**config.mk**
```make
export PLATFORM = ihp-sg13g2
export DESIGN_NAME = loop_bank_scheduler
export DESIGN_NICKNAME = d
export VERILOG_FILES = /design/src/rtl/loop_bank_scheduler.sv
export SDC_FILE = /design/constraint.sdc
export NUM_CORES = 1
export LEC_CHECK = 0
export BUFFER_PORTS_ARGS = -buffer_cell sg13g2_buf_2
export CAP_MARGIN = 15
export CORE_ASPECT_RATIO = 1.75
export CORE_UTILIZATION = 40
export DETAILED_ROUTE_END_ITERATION = 7
export GPL_TIMING_DRIVEN = 0
export PLACE_DENSITY = 0.6
export SYNTH_ARGS = -nofsm -noshare
export SYNTH_HDL_FRONTEND = slang
export SYNTH_SLANG_ARGS = --single-unit
export TNS_END_PERCENT = 10
```
**constraint.sdc**
```tcl
create_clock -name clk -period 2.75 [get_ports clk]
set_input_delay 0.4125 -clock clk [delete_from_list [all_inputs] [get_ports clk]]
set_output_delay 0.4125 -clock clk [all_outputs]
set_load 0.01 [all_outputs]
```
**src/rtl/loop_bank_scheduler.sv**
```systemverilog
// Per-sample time-division scheduler between the looper banks and the DDR RAM port.
// Each sample pulse sweeps every bank once (clear / record / read / skip), then advances the shared loop block address.
module loop_bank_scheduler #(
  parameter int NUM_BANKS  = 16,
  parameter int BLOCK_W    = 22,
  parameter int WR_CYCLES  = 60,
  parameter int RD_TIMEOUT = 255,
  localparam int BANK_W    = (NUM_BANKS > 1) ? $clog2(NUM_BANKS) : 1
) (
  input  logic                 clk,
  input  logic                 rst,
  input  logic                 sample_pulse,
  input  logic [NUM_BANKS-1:0] playing,
  input  logic [NUM_BANKS-1:0] recording,
  input  logic [NUM_BANKS-1:0] clear,
  input  logic [BLOCK_W-1:0]   loop_len,
  input  logic                 rd_valid,
  input  logic                 status_clr,
  output logic                 ram_cen,
  output logic                 ram_oen,
  output logic                 ram_wen,
  output logic                 write_zero,
  output logic                 get_data,
  output logic                 data_ready,
  output logic                 data_is_read,
  output logic [BANK_W-1:0]    bank,
  output logic [BLOCK_W-1:0]   block_addr,
  output logic [NUM_BANKS-1:0] active,
  output logic                 overrun,
  output logic                 rd_timeout
);

  // state  | meaning
  // IDLE   | waiting for sample_pulse
  // SELECT | decode the mode of the current bank
  // WRITE  | write strobes held for WR_CYCLES cycles
  // READ   | waiting for rd_valid or the read timeout
  // REPORT | data_ready pulse for the current bank
  // ADV    | advance block address, return to bank 0
  typedef enum logic [2:0] {
    IDLE   = 3'd0,
    SELECT = 3'd1,
    WRITE  = 3'd2,
    READ   = 3'd3,
    REPORT = 3'd4,
    ADV    = 3'd5
  } state_t;

  localparam int CNT_MAX = (WR_CYCLES > RD_TIMEOUT) ? WR_CYCLES : RD_TIMEOUT;
  localparam int CNT_W   = $clog2(CNT_MAX + 1);
  localparam logic [BANK_W-1:0] LAST_BANK = BANK_W'(NUM_BANKS - 1);
  localparam logic [CNT_W-1:0]  WR_LOAD   = CNT_W'(WR_CYCLES - 1);
  localparam logic [CNT_W-1:0]  RD_LOAD   = CNT_W'(RD_TIMEOUT - 1);

  state_t               state, state_nxt;
  logic [CNT_W-1:0]     cnt, cnt_nxt;
  logic [BANK_W-1:0]    bank_nxt;
  logic [BLOCK_W-1:0]   block_nxt, blk_last;
  logic [NUM_BANKS-1:0] active_nxt;
  logic                 cen_nxt, oen_nxt, wen_nxt;
  logic                 wz_nxt, gd_nxt, dr_nxt, dir_nxt;
  logic                 ovr_set, tmo_set;

  always_ff @(posedge clk or negedge rst) begin
    if (!rst) begin
      state        <= IDLE;
      cnt          <= '0;
      bank         <= '0;
      block_addr   <= '0;
      active       <= '0;
      ram_cen      <= 1'b1;
      ram_oen      <= 1'b1;
      ram_wen      <= 1'b1;
      write_zero   <= 1'b0;
      get_data     <= 1'b0;
      data_ready   <= 1'b0;
      data_is_read <= 1'b0;
      overrun      <= 1'b0;
      rd_timeout   <= 1'b0;
    end else begin
      state        <= state_nxt;
      cnt          <= cnt_nxt;
      bank         <= bank_nxt;
      block_addr   <= block_nxt;
      active       <= active_nxt;
      ram_cen      <= cen_nxt;
      ram_oen      <= oen_nxt;
      ram_wen      <= wen_nxt;
      write_zero   <= wz_nxt;
      get_data     <= gd_nxt;
      data_ready   <= dr_nxt;
      data_is_read <= dir_nxt;
      // a new event in the same cycle as status_clr keeps the flag set
      overrun      <= ovr_set | (overrun & ~status_clr);
      rd_timeout   <= tmo_set | (rd_timeout & ~status_clr);
    end
  end

  // loop_len of 0 behaves as a one-block loop
  assign blk_last = (loop_len == '0) ? '0 : loop_len - BLOCK_W'(1);
  assign ovr_set  = sample_pulse && (state != IDLE);

  always_comb begin
    state_nxt  = state;
    cnt_nxt    = cnt;
    bank_nxt   = bank;
    block_nxt  = block_addr;
    active_nxt = active;
    cen_nxt    = 1'b1;
    oen_nxt    = 1'b1;
    wen_nxt    = 1'b1;
    wz_nxt     = 1'b0;
    gd_nxt     = 1'b0;
    dr_nxt     = 1'b0;
    dir_nxt    = 1'b0;
    tmo_set    = 1'b0;

    case (state)
      IDLE: begin
        if (sample_pulse) begin
          state_nxt = SELECT;
          bank_nxt  = '0;
        end
      end

      SELECT: begin
        if (clear[bank]) begin
          state_nxt = WRITE;
          cnt_nxt   = WR_LOAD;
          cen_nxt   = 1'b0;
          wen_nxt   = 1'b0;
          wz_nxt    = 1'b1;
        end else if (recording[bank]) begin
          state_nxt = WRITE;
          cnt_nxt   = WR_LOAD;
          cen_nxt   = 1'b0;
          wen_nxt   = 1'b0;
          gd_nxt    = 1'b1;
        end else if (playing[bank]) begin
          state_nxt = READ;
          cnt_nxt   = RD_LOAD;
          cen_nxt   = 1'b0;
          oen_nxt   = 1'b0;
        end else begin
          state_nxt = REPORT;
          dr_nxt    = 1'b1;
        end
      end

      WRITE: begin
        if (cnt == '0) begin
          state_nxt        = REPORT;
          dr_nxt           = 1'b1;
          active_nxt[bank] = ~write_zero;
        end else begin
          cnt_nxt = cnt - CNT_W'(1);
          cen_nxt = 1'b0;
          wen_nxt = 1'b0;
          wz_nxt  = write_zero;
        end
      end

      READ: begin
        // valid data wins over a timeout expiring in the same cycle
        if (rd_valid) begin
          state_nxt = REPORT;
          dr_nxt    = 1'b1;
          dir_nxt   = 1'b1;
        end else if (cnt == '0) begin
          state_nxt = REPORT;
          dr_nxt    = 1'b1;
          tmo_set   = 1'b1;
        end else begin
          cnt_nxt = cnt - CNT_W'(1);
          cen_nxt = 1'b0;
          oen_nxt = 1'b0;
        end
      end

      REPORT: begin
        if (bank == LAST_BANK) begin
          state_nxt = ADV;
        end else begin
          state_nxt = SELECT;
          bank_nxt  = bank + BANK_W'(1);
        end
      end

      ADV: begin
        if ((playing | recording | clear) == '0) begin
          block_nxt = '0;
        end else if (block_addr >= blk_last) begin
          block_nxt = '0;
        end else begin
          block_nxt = block_addr + BLOCK_W'(1);
        end
        bank_nxt  = '0;
        state_nxt = IDLE;
      end

      default: begin
        state_nxt = IDLE;
        bank_nxt  = '0;
      end
    endcase
  end

endmodule

```
==> impl_results.rst, run 1 <==
.. list-table::
   :header-rows: 1

   * - Metric
     - Value
   * - Result of the run
     - finished with violations
   * - Violations in the final reports
     - max-fanout violations
   * - Cell area after synthesis
     - 0.00835 sq mm
   * - Detail Placement HPWL
     - 17600 um
   * - Synth warnings
     - 1
   * - Number of cells after detailed placement
     - 700
   * - Pin slew with the least headroom to its limit
     - 0.432 ns
   * - Multi-input gate area in the final layout
     - 0.00474 sq mm
   * - Number of nets in the finished design
     - 799
   * - Clock sink total
     - 62
   * - Critical path startpoint category
     - primary input
   * - Chip Width
     - 144 um
   * - Maximum number of pins on one net before global-route repair
     - 17
   * - Starting utilization of the core area
     - 0.406
   * - Via total after detailed routing
     - 4778
   * - PD cells
     - 414 mW/mm^2
   * - Max frequency
     - 0.386 GHz
   * - Clk slew on worst S/H paths
     - 0.03 ns
   * - Worst hold path cell count
     - 2
   * - Max Transition Viols Final
     - 0
   * - Area Overhead vs Synth
     - 24.7%
   * - Startpoint of the most critical register-to-register path
     - block_addr[0]
   * - Vias per inst
     - 6.60
   * - Synth unique cells
     - 35
   * - Number of buffers on the longest clock path
     - 2
   * - Max-fanout violation count
     - 1
   * - Cell type of the slowest stage on the worst timing path
     - sg13g2_nand4_1
   * - IR Drop Worst-Case VDD
     - 5410 uV
   * - XOR/XNOR Fraction of Synth Area
     - 0.0330
   * - Final standard cell count with taps included and fillers excluded
     - 724
   * - Slew margin rel.
     - 0.828
   * - Gr usage total
     - 0.0898
   * - Routed wirelength normalized by instance count
     - 29.4 um
   * - Most frequent standard cell in the layout excluding fill and tap cells
     - sg13g2_buf_2
   * - Number of remaining DRC errors
     - 0
   * - Avg Synthesized Cell Area
     - 15.1 sq um
   * - Switching share of power
     - 0.291
   * - Required time at the endpoint of the critical path
     - 2.92 ns
   * - Path class of the lowest-slack min-delay path
     - in -> reg
   * - Sequential cell area
     - 0.00304 sq mm
   * - Comb power frac
     - 0.321
   * - # Taps
     - 0
   * - Predominant post-synthesis flop cell
     - sg13g2_dfrbpq_1
   * - Die boundary height
     - 226 um
   * - Period utilization
     - 0.941
   * - Multiplexer share of the synthesized area
     - 0.114
   * - CTS tree
     - built
   * - Ratio of cells with drive above 1 in the final layout
     - 0.213
   * - I/O pin cnt
     - 126
   * - Clock network fraction of total power
     - 0.281
   * - Crit. End Element
     - flop
   * - Total setup violations reported at the end of the flow
     - 0
   * - CTS Hold Bufs
     - 0
   * - Chain of cells forming the critical path
     - buf_4, buf_1, nor4_2, nand4_1, buf_4, buf_8, buf_1, nor4_2, mux2_1, or3_1, a221oi_1, a21oi_2, nor2_2, buf_8, buf_2, nor2_1
   * - Worst hold slack after final layout
     - 0.274 ns
   * - Post-synthesis sequential element count
     - 62
   * - Leakage Power
     - 695 nW
   * - End point of the most critical hold path
     - overrun
   * - Startpoint of the tightest hold check path
     - status_clr
   * - Starting DRC count in detailed routing
     - 378
   * - Critical register-to-register path endpoint
     - block_addr[21]
   * - Count of max-cap constraint violations
     - 0
   * - Total internal power
     - 3.06 mW
   * - Floorplan die area
     - 0.0326 sq mm
   * - Net count after synthesis
     - 630
   * - Synthesized netlist cell count
     - 555
   * - Largest stage delay on the critical path
     - 0.25 ns
   * - Total of fill cells in the finished design
     - 1215
   * - Synthesized-area fraction occupied by and/or/nand/nor cells
     - 0.274
   * - Compound-Gate Fraction of Synth Area
     - 0.145
   * - Largest family of logic cells by synthesized area
     - simple AND/OR/NAND/NOR gates
   * - Buffer cell driving the clock tree root
     - sg13g2_buf_8
   * - Commonest non-fill, non-tap cells in the layout
     - sg13g2_buf_2 (120), sg13g2_buf_1 (70), sg13g2_dfrbpq_1 (62)
   * - Antenna violations before repair
     - 0
   * - Sequential fraction of design power
     - 0.398
   * - Final hold violation count
     - 0
   * - Final Skew
     - 0.00831 ns
   * - Site row count
     - 50
   * - Crit-path max FO
     - 8
   * - Setup repair after global routing missed its margin
     - no
   * - Worst setup path category
     - in -> reg
   * - Total iterations of the first detailed-routing run
     - 4
   * - Diode insertion count for antenna repair
     - 0
   * - Number of I/O port buffers
     - 115
   * - NetSw
     - 1.26 mW
   * - Number of global-route vias before repair
     - 4670
   * - Sequential element share of the synthesized area
     - 0.364
   * - Remaining Overflow, GRT
     - 0
   * - Clock H-tree levels
     - 4
   * - Number of cells on the worst reg-to-reg path
     - 13
   * - Clock latency of the later-clocked register in the worst-skew pair
     - 0.29 ns
   * - Total clock buffers created by CTS
     - 17
   * - Worst Path Arrival
     - 2.76 ns
   * - Antenna-violating nets left
     - 0
   * - Internal reg-to-reg setup slack
     - 0.32 ns
   * - Tmin final
     - 2.59 ns
   * - First-pass GRT wire length
     - 32500 um
   * - Detailed Route WL
     - 21300 um
   * - Placeable core region
     - 0.0206 sq mm
   * - GPL Wtd Cong
     - 0.571
-- routing by layer --
| metal | global-route usage | routed length, um | vias up |
|---|---|---|---|
| Metal1 | - | - | 2394 |
| Metal2 | 0.251 | 11600 | 2162 |
| Metal3 | 0.122 | 8310 | 222 |
| Metal4 | 0.00410 | 1350 | 0 |
| Metal5 | 0 | 0 | - |
-- registers in the layout, summed over array words and instances, names as in the netlist --
name,flops
block_addr,22
active,16
cnt,8
bank,4
state,3
data_is_read,1
data_ready,1
get_data,1
overrun,1
ram_cen,1
ram_oen,1
ram_wen,1
rd_timeout,1
write_zero,1
-- logic make-up (layout without fill, tap and decap cells) --
group                     after synthesis  after routing
and+or+nand+nor                       242            242
AOI/OAI and AO/OA                     120            120
buffers and inverters                  76            245
DFF                                    62             62
muxes                                  36             36
xor gates and xnor gates               19             19
-- cell usage after synthesis (all sizes together) (11+ instances only) --
master,instances,share of area
nand4,13,0.017
and2,11,0.012
xnor2,16,0.028
nor3,16,0.018
or2,11,0.012
inv,29,0.019
nor2,34,0.031
nand2b,19,0.021
nor2b,15,0.016
a21oi,31,0.034
mux4,15,0.068
nor4,26,0.038
nand3,15,0.016
buf,47,0.051
a221oi,11,0.019
nand2,53,0.046
o21ai,57,0.062
dfrbpq,62,0.36
a21o,11,0.017
mux2,21,0.046
-- critical path: cells and delay by family --
family	cells	cell delay, ns
AOI/OAI and AO/OA	2	0.27
buffers and inverters	7	0.83
muxes	1	0.21
and+or+nand+nor	6	1.01
-- how the worst max path moves through the flow --
stage          cells past startpoint        start  slack [ns]              to
4_1_cts                           16  loop_len[1]        0.05  block_addr[15]
3_5_place_dp                      16  loop_len[0]       -0.57  block_addr[20]
3_3_place_gp                      13  loop_len[4]       -0.14  block_addr[13]
2_1_floorplan                     13  loop_len[3]        0.45  block_addr[13]
5_1_grt                           16  loop_len[1]       0.008  block_addr[15]
6_report                          16  loop_len[1]        0.16  block_addr[15]
-- repair_timing --
item | in CTS | in global routing
resized for setup | 1 | 1
endpoints found under the setup margin | 10 | 14
setup buffers | 3 | 2
pin swaps | 4 | 3
-- through the flow --
step	util	setup slack [ns]	setup TNS [ns]	instance area, sq um	total power [mW]
global route	0.506	0.00765	0	10400	4.55
detailed placement	0.467	-0.574	-7.48	9610	3.11
global placement	0.456	-0.136	-1.44	9400	3.03
CTS	0.505	0.0545	0	10400	4.33
floorplan	-	0.449	0	8350	2.60
finish	0.506	0.161	0	10400	4.31
-- power groups by stage --
stage / Sequential (mW) / Clock, mW / Combinational (mW)
floorplan: 1.73 / 0 / 0.871
global placement: 1.73 / 0 / 1.31
detailed placement: 1.73 / 0 / 1.37
CTS: 1.72 / 1.23 / 1.38
global route: 1.75 / 1.27 / 1.54
finish: 1.72 / 1.21 / 1.38
-- area by class of cell --
| class | instances | area share |
|---|---|---|
| multi-input combinational | 417 | 0.455 |
| buffer | 47 | 0.0409 |
| clock buffer | 17 | 0.0719 |
| inverter | 29 | 0.0151 |
| sequential | 62 | 0.291 |
| clock inverter | 2 | 0.00104 |
| timing repair buffer | 150 | 0.125 |
No activity file was read; power rests on OpenSTA's default activity.
==> run 2: changes to the inputs <==
PLACE_DENSITY = 0.63   (was 0.6)
clock period = 2.1 ns   (was 2.75 ns; I/O delays follow)
==> impl_results.rst, run 2 (synthesis results as in run 1) <==
.. list-table::
   :header-rows: 1

   * - Metric
     - Value
   * - Result of the run
     - finished with violations
   * - Violations in the final reports
     - max-fanout violations, negative setup slack
   * - Detail Placement HPWL
     - 17600 um
   * - Leakage Power
     - 671 nW
   * - Starting utilization of the core area
     - 0.406
   * - Commonest non-fill, non-tap cells in the layout
     - sg13g2_buf_2 (126), sg13g2_buf_1 (82), sg13g2_dfrbpq_1 (62)
   * - Regs by FF count
     - block_addr x22, active x16, cnt x8
   * - Total clock buffers created by CTS
     - 17
   * - Max Transition Viols Final
     - 0
   * - GPL Wtd Cong
     - 0.592
   * - Total iterations of the first detailed-routing run
     - 5
   * - Final Skew
     - 0.0232 ns
   * - Final hold violation count
     - 0
   * - PD cells
     - 523 mW/mm^2
   * - Clock sink total
     - 62
   * - Max-fanout violation count
     - 1
   * - Multi-input gate area in the final layout
     - 0.00483 sq mm
   * - Setup repair after global routing missed its margin
     - yes
   * - Via total after detailed routing
     - 5004
   * - Final standard cell count with taps included and fillers excluded
     - 755
   * - Required time at the endpoint of the critical path
     - 2.29 ns
   * - Clock latency of the later-clocked register in the worst-skew pair
     - 0.30 ns
   * - Remaining Overflow, GRT
     - 0
   * - Antenna violations before repair
     - 0
   * - Path class of the lowest-slack min-delay path
     - in -> reg
   * - Maximum number of pins on one net before global-route repair
     - 17
   * - Detailed Route WL
     - 22000 um
   * - First-pass GRT wire length
     - 33200 um
   * - I/O pin cnt
     - 126
   * - Clk slew on worst S/H paths
     - 0.03 ns
   * - Number of global-route vias before repair
     - 4707
   * - Flip-flop count of the largest register after layout
     - 22
   * - Pin slew with the least headroom to its limit
     - 0.447 ns
   * - Final setup TNS
     - -2.12 ns
   * - Max frequency
     - 0.438 GHz
   * - Buffer cell driving the clock tree root
     - sg13g2_buf_8
   * - Diode insertion count for antenna repair
     - 0
   * - Count of max-cap constraint violations
     - 0
   * - Critical path startpoint category
     - primary input
   * - Crit-path max FO
     - 3
   * - Worst setup path category
     - in -> reg
   * - Number of cells after detailed placement
     - 700
   * - Area Overhead vs Synth
     - 32.3%
   * - Die boundary height
     - 226 um
   * - Starting DRC count in detailed routing
     - 319
   * - Slew margin rel.
     - 0.822
   * - Sequential cell area
     - 0.00304 sq mm
   * - Most frequent standard cell in the layout excluding fill and tap cells
     - sg13g2_buf_2
   * - Gr usage total
     - 0.0907
   * - Total of fill cells in the finished design
     - 1187
   * - Crit. End Element
     - flop
   * - Placed cell areas
     - 0.00966 sq mm
   * - Number of I/O port buffers
     - 115
   * - Site row count
     - 50
   * - Chip Width
     - 144 um
   * - Number of buffers on the longest clock path
     - 2
   * - Floorplan die area
     - 0.0326 sq mm
   * - Routed wirelength normalized by instance count
     - 29.1 um
   * - Worst setup margin
     - -0.181 ns
   * - Vias per inst
     - 6.63
   * - Tmin final
     - 2.28 ns
   * - Total setup violations reported at the end of the flow
     - 21
   * - IR Drop Worst-Case VDD
     - 5200 uV
   * - Ratio of cells with drive above 1 in the final layout
     - 0.250
   * - CTS tree
     - built
   * - Post-Layout Inst Area
     - 0.0110 sq mm
   * - Register containing the most flip-flops in the final layout
     - block_addr
   * - Number of remaining DRC errors
     - 0
   * - # Taps
     - 0
   * - Placeable core region
     - 0.0206 sq mm
   * - Worst hold slack after final layout
     - 0.180 ns
   * - Number of nets in the finished design
     - 830
   * - Worst Path Arrival
     - 2.47 ns
   * - Period utilization
     - 1.09
   * - Setup Slack @ Placement
     - -1.11 ns
   * - Antenna-violating nets left
     - 0
   * - Clock H-tree levels
     - 4
-- run 2: per-stage QoR --
step,power [mW],util
after floorplan,3.41,-
after global placement,3.98,0.459
after detailed placement,4.08,0.469
after CTS,5.73,0.523
after global routing,6.08,0.536
final,5.78,0.536
-- run 2: area by class of cell --
type / instances / share of cell area
inverter: 29 / 0.0143
clock buffer: 17 / 0.0678
multi-input combinational: 417 / 0.437
clock inverter: 2 / 0.000985
sequential: 62 / 0.275
buffer: 46 / 0.0484
timing repair buffer: 182 / 0.157
-- run 2: worst max-delay path: stages --
cell             delay, ns
sg13g2_buf_16         0.06
sg13g2_buf_16         0.06
sg13g2_nor4_2         0.11
sg13g2_buf_2          0.11
sg13g2_nand4_1        0.16
sg13g2_buf_4          0.14
sg13g2_buf_8          0.07
sg13g2_or3_1          0.16
sg13g2_nor2_2         0.08
sg13g2_mux2_1         0.17
sg13g2_or4_1          0.22
sg13g2_a221oi_1       0.23
sg13g2_a21oi_2        0.12
sg13g2_nor2_2         0.13
sg13g2_buf_8          0.11
sg13g2_buf_1          0.09
sg13g2_buf_8          0.08
sg13g2_nor2_1         0.03
-- run 2: what timing repair did --
action	in CTS	in global routing
setup buffers	24	18
pin swaps	19	19
cloned	0	0
hold buffers	0	0
setup endpoints to repair	30	34
gates resized for setup	35	24
-- run 2: per-layer routing --
| metal | GRT usage | wire (um) |
|---|---|---|
| Metal4 | 0.000990 | 1450 |
| Metal2 | 0.250 | 11500 |
| Metal5 | 0 | 0 |
| Metal3 | 0.128 | 9060 |
-- run 2: power breakdown --
part | internal, mW | switching, mW
combinational | 0.868 | 1.07
clock | 1.14 | 0.435
sequential | 2.08 | 0.186
-- run 2: path summary, 6_finish.rpt --
path / start / endpoint / slack (ns) / cells past startpoint
worst max-delay path: loop_len[1] / block_addr[13] / -0.18 / 18
max in group asynchronous: rst / active[13] / 0.98 / 5
worst max register to register: block_addr[1] / block_addr[21] / -0.07 / 13
min in group asynchronous: rst / block_addr[17] / 0.54 / 3
worst min-delay path: status_clr / overrun / 0.18 / 2
worst min register to register: rd_timeout / rd_timeout / 0.29 / 2
==> run 3: changes to the inputs <==
GPL_TIMING_DRIVEN = default   (was 0)
clock period = 1.85 ns   (was 2.1 ns; I/O delays follow)
==> impl_results.rst, run 3 (synthesis results as in run 1) <==
.. list-table::
   :header-rows: 1

   * - Metric
     - Value
   * - Total of fill cells in the finished design
     - 1209
   * - Clk slew on worst S/H paths
     - 0.03 ns
   * - Multi-input gate area in the final layout
     - 0.00480 sq mm
   * - Sequential cell area
     - 0.00304 sq mm
   * - Total setup violations reported at the end of the flow
     - 0
   * - Clock latency of the later-clocked register in the worst-skew pair
     - 0.30 ns
   * - Detail Placement HPWL
     - 17700 um
   * - Total Power Consumption
     - 6.50 mW
   * - Critical path's top delay family
     - simple AND/OR/NAND/NOR gates
   * - Buffer cell driving the clock tree root
     - sg13g2_buf_8
   * - Final Skew
     - 0.0135 ns
   * - Starting utilization of the core area
     - 0.406
   * - Required time at the endpoint of the critical path
     - 2.01 ns
   * - Critical path startpoint category
     - primary input
   * - Commonest non-fill, non-tap cells in the layout
     - sg13g2_buf_2 (131), sg13g2_buf_1 (101), sg13g2_dfrbpq_1 (61)
   * - Worst setup path category
     - in -> reg
   * - Flip-flop count of the largest register after layout
     - 22
   * - Remaining Overflow, GRT
     - 0
   * - Placed cell areas
     - 0.00996 sq mm
   * - Vias per inst
     - 6.40
   * - Post-Layout Inst Area
     - 0.0109 sq mm
   * - Final hold violation count
     - 0
   * - Max Transition Viols Final
     - 0
   * - Crit. End Element
     - flop
   * - Tmin final
     - 1.82 ns
   * - Number of cells after detailed placement
     - 745
   * - Placeable core region
     - 0.0206 sq mm
   * - Maximum number of pins on one net before global-route repair
     - 17
   * - Pin slew with the least headroom to its limit
     - 0.293 ns
   * - Total clock buffers created by CTS
     - 17
   * - Max-fanout violation count
     - 1
   * - Area Overhead vs Synth
     - 30.3%
   * - Cell type of the slowest stage on the worst timing path
     - sg13g2_or3_1
   * - Largest stage delay on the critical path
     - 0.19 ns
   * - Site row count
     - 50
   * - Antenna violations before repair
     - 0
   * - PD cells
     - 597 mW/mm^2
   * - Count of max-cap constraint violations
     - 0
   * - Register containing the most flip-flops in the final layout
     - block_addr
   * - Crit-path max FO
     - 6
   * - Final setup TNS
     - 0 ns
   * - Antenna-violating nets left
     - 0
   * - Final standard cell count with taps included and fillers excluded
     - 768
   * - Result of the run
     - finished with violations
   * - Number of remaining DRC errors
     - 0
   * - I/O pin cnt
     - 126
   * - Worst setup margin
     - 0.0336 ns
   * - Path class of the lowest-slack min-delay path
     - in -> reg
   * - Violations in the final reports
     - max-fanout violations
   * - Number of I/O port buffers
     - 125
   * - Chain of cells forming the critical path
     - buf_2, nor4_2, nand4_1, buf_4, or3_1, buf_1, mux2_1, a22oi_1, buf_1, nor2b_1, or3_1, a21o_2, or4_1, o21ai_1
   * - Die boundary height
     - 226 um
   * - Max frequency
     - 0.551 GHz
   * - Setup Slack @ Placement
     - -0.319 ns
   * - # Taps
     - 0
   * - Regs by FF count
     - block_addr x22, active x16, cnt x8
   * - Clock H-tree levels
     - 4
   * - Floorplan die area
     - 0.0326 sq mm
   * - Period utilization
     - 0.982
   * - Buffers and inverters on the worst path
     - 4
   * - Chip Width
     - 144 um
   * - First-pass GRT wire length
     - 33000 um
   * - Total iterations of the first detailed-routing run
     - 4
   * - Clock sink total
     - 62
   * - Slew margin rel.
     - 0.883
   * - Leakage Power
     - 672 nW
   * - Routed wirelength normalized by instance count
     - 27.6 um
   * - Number of buffers on the longest clock path
     - 2
   * - IR Drop Worst-Case VDD
     - 8180 uV
   * - Most frequent standard cell in the layout excluding fill and tap cells
     - sg13g2_buf_2
   * - Diode insertion count for antenna repair
     - 0
   * - Via total after detailed routing
     - 4918
   * - GPL Wtd Cong
     - 0.603
   * - Number of nets in the finished design
     - 843
   * - Gr usage total
     - 0.0887
   * - CTS tree
     - built
   * - Detailed Route WL
     - 21200 um
   * - Starting DRC count in detailed routing
     - 263
   * - Worst Path Arrival
     - 1.98 ns
   * - Ratio of cells with drive above 1 in the final layout
     - 0.233
   * - Setup repair after global routing missed its margin
     - yes
   * - Number of global-route vias before repair
     - 4788
-- run 3: power breakdown --
part | total [mW] | internal, mW | switching, mW
logic | 2.08 | 0.950 | 1.13
clock network | 1.78 | 1.29 | 0.489
registers | 2.63 | 2.36 | 0.271
total | 6.50 | 4.60 | 1.89
-- run 3: cell type report --
cell class / instances / share of cell area
Clock inverter: 2 / 0.00100
Inverter: 29 / 0.0145
Multi-Input combinational cell: 417 / 0.442
Sequential cell: 62 / 0.279
Timing Repair Buffer: 241 / 0.195
Clock buffer: 17 / 0.0689
-- run 3: path summary, 6_finish.rpt --
check                           slack (ns)          start  depth (start not counted)       endpoint
worst max-delay path                  0.03    loop_len[6]                         14  block_addr[4]
worst min-delay path                  0.13     status_clr                          2        overrun
worst max register to register        0.10  block_addr[1]                         12  block_addr[4]
worst min register to register        0.28      active[7]                          2      active[7]
max in group asynchronous             1.14            rst                          3      active[9]
min in group asynchronous             0.18            rst                          1  block_addr[5]
-- run 3: layer usage --
layer / vias to the layer above / track usage / wire, um
Metal1: 2480 / - / -
Metal2: 2297 / 0.243 / 11600
Metal3: 141 / 0.126 / 8810
Metal4: 0 / 0.00141 / 788
Metal5: - / 0 / 0
-- run 3: through the flow --
stage | utilization | hold slack, ns
final | 0.528 | 0.132
after floorplan | - | 0.269
after global placement | 0.484 | 0.275
after detailed placement | 0.484 | 0.279
after global routing | 0.528 | 0.114
after CTS | 0.521 | 0.114
-- run 3: worst register-to-register path, stage by stage, from the launching register on --
cell and delay, ns:
sg13g2_dfrbpq_1 0.19, sg13g2_buf_1 0.13, sg13g2_a21oi_1 0.09, sg13g2_nor3_1 0.19, sg13g2_nor4_2 0.10, sg13g2_o21ai_1 0.11, sg13g2_nand4_1 0.13, sg13g2_a221oi_1 0.21
sg13g2_or3_1 0.16, sg13g2_a21oi_2 0.08, sg13g2_buf_2 0.11, sg13g2_a21oi_1 0.08, sg13g2_o21ai_1 0.07
-- run 3: what timing repair did --
action,in CTS,in global routing
gates resized for setup,1,17
endpoints found under the setup margin,1,37
pin swaps,3,17
hold buffers,0,0
setup buffers,0,4
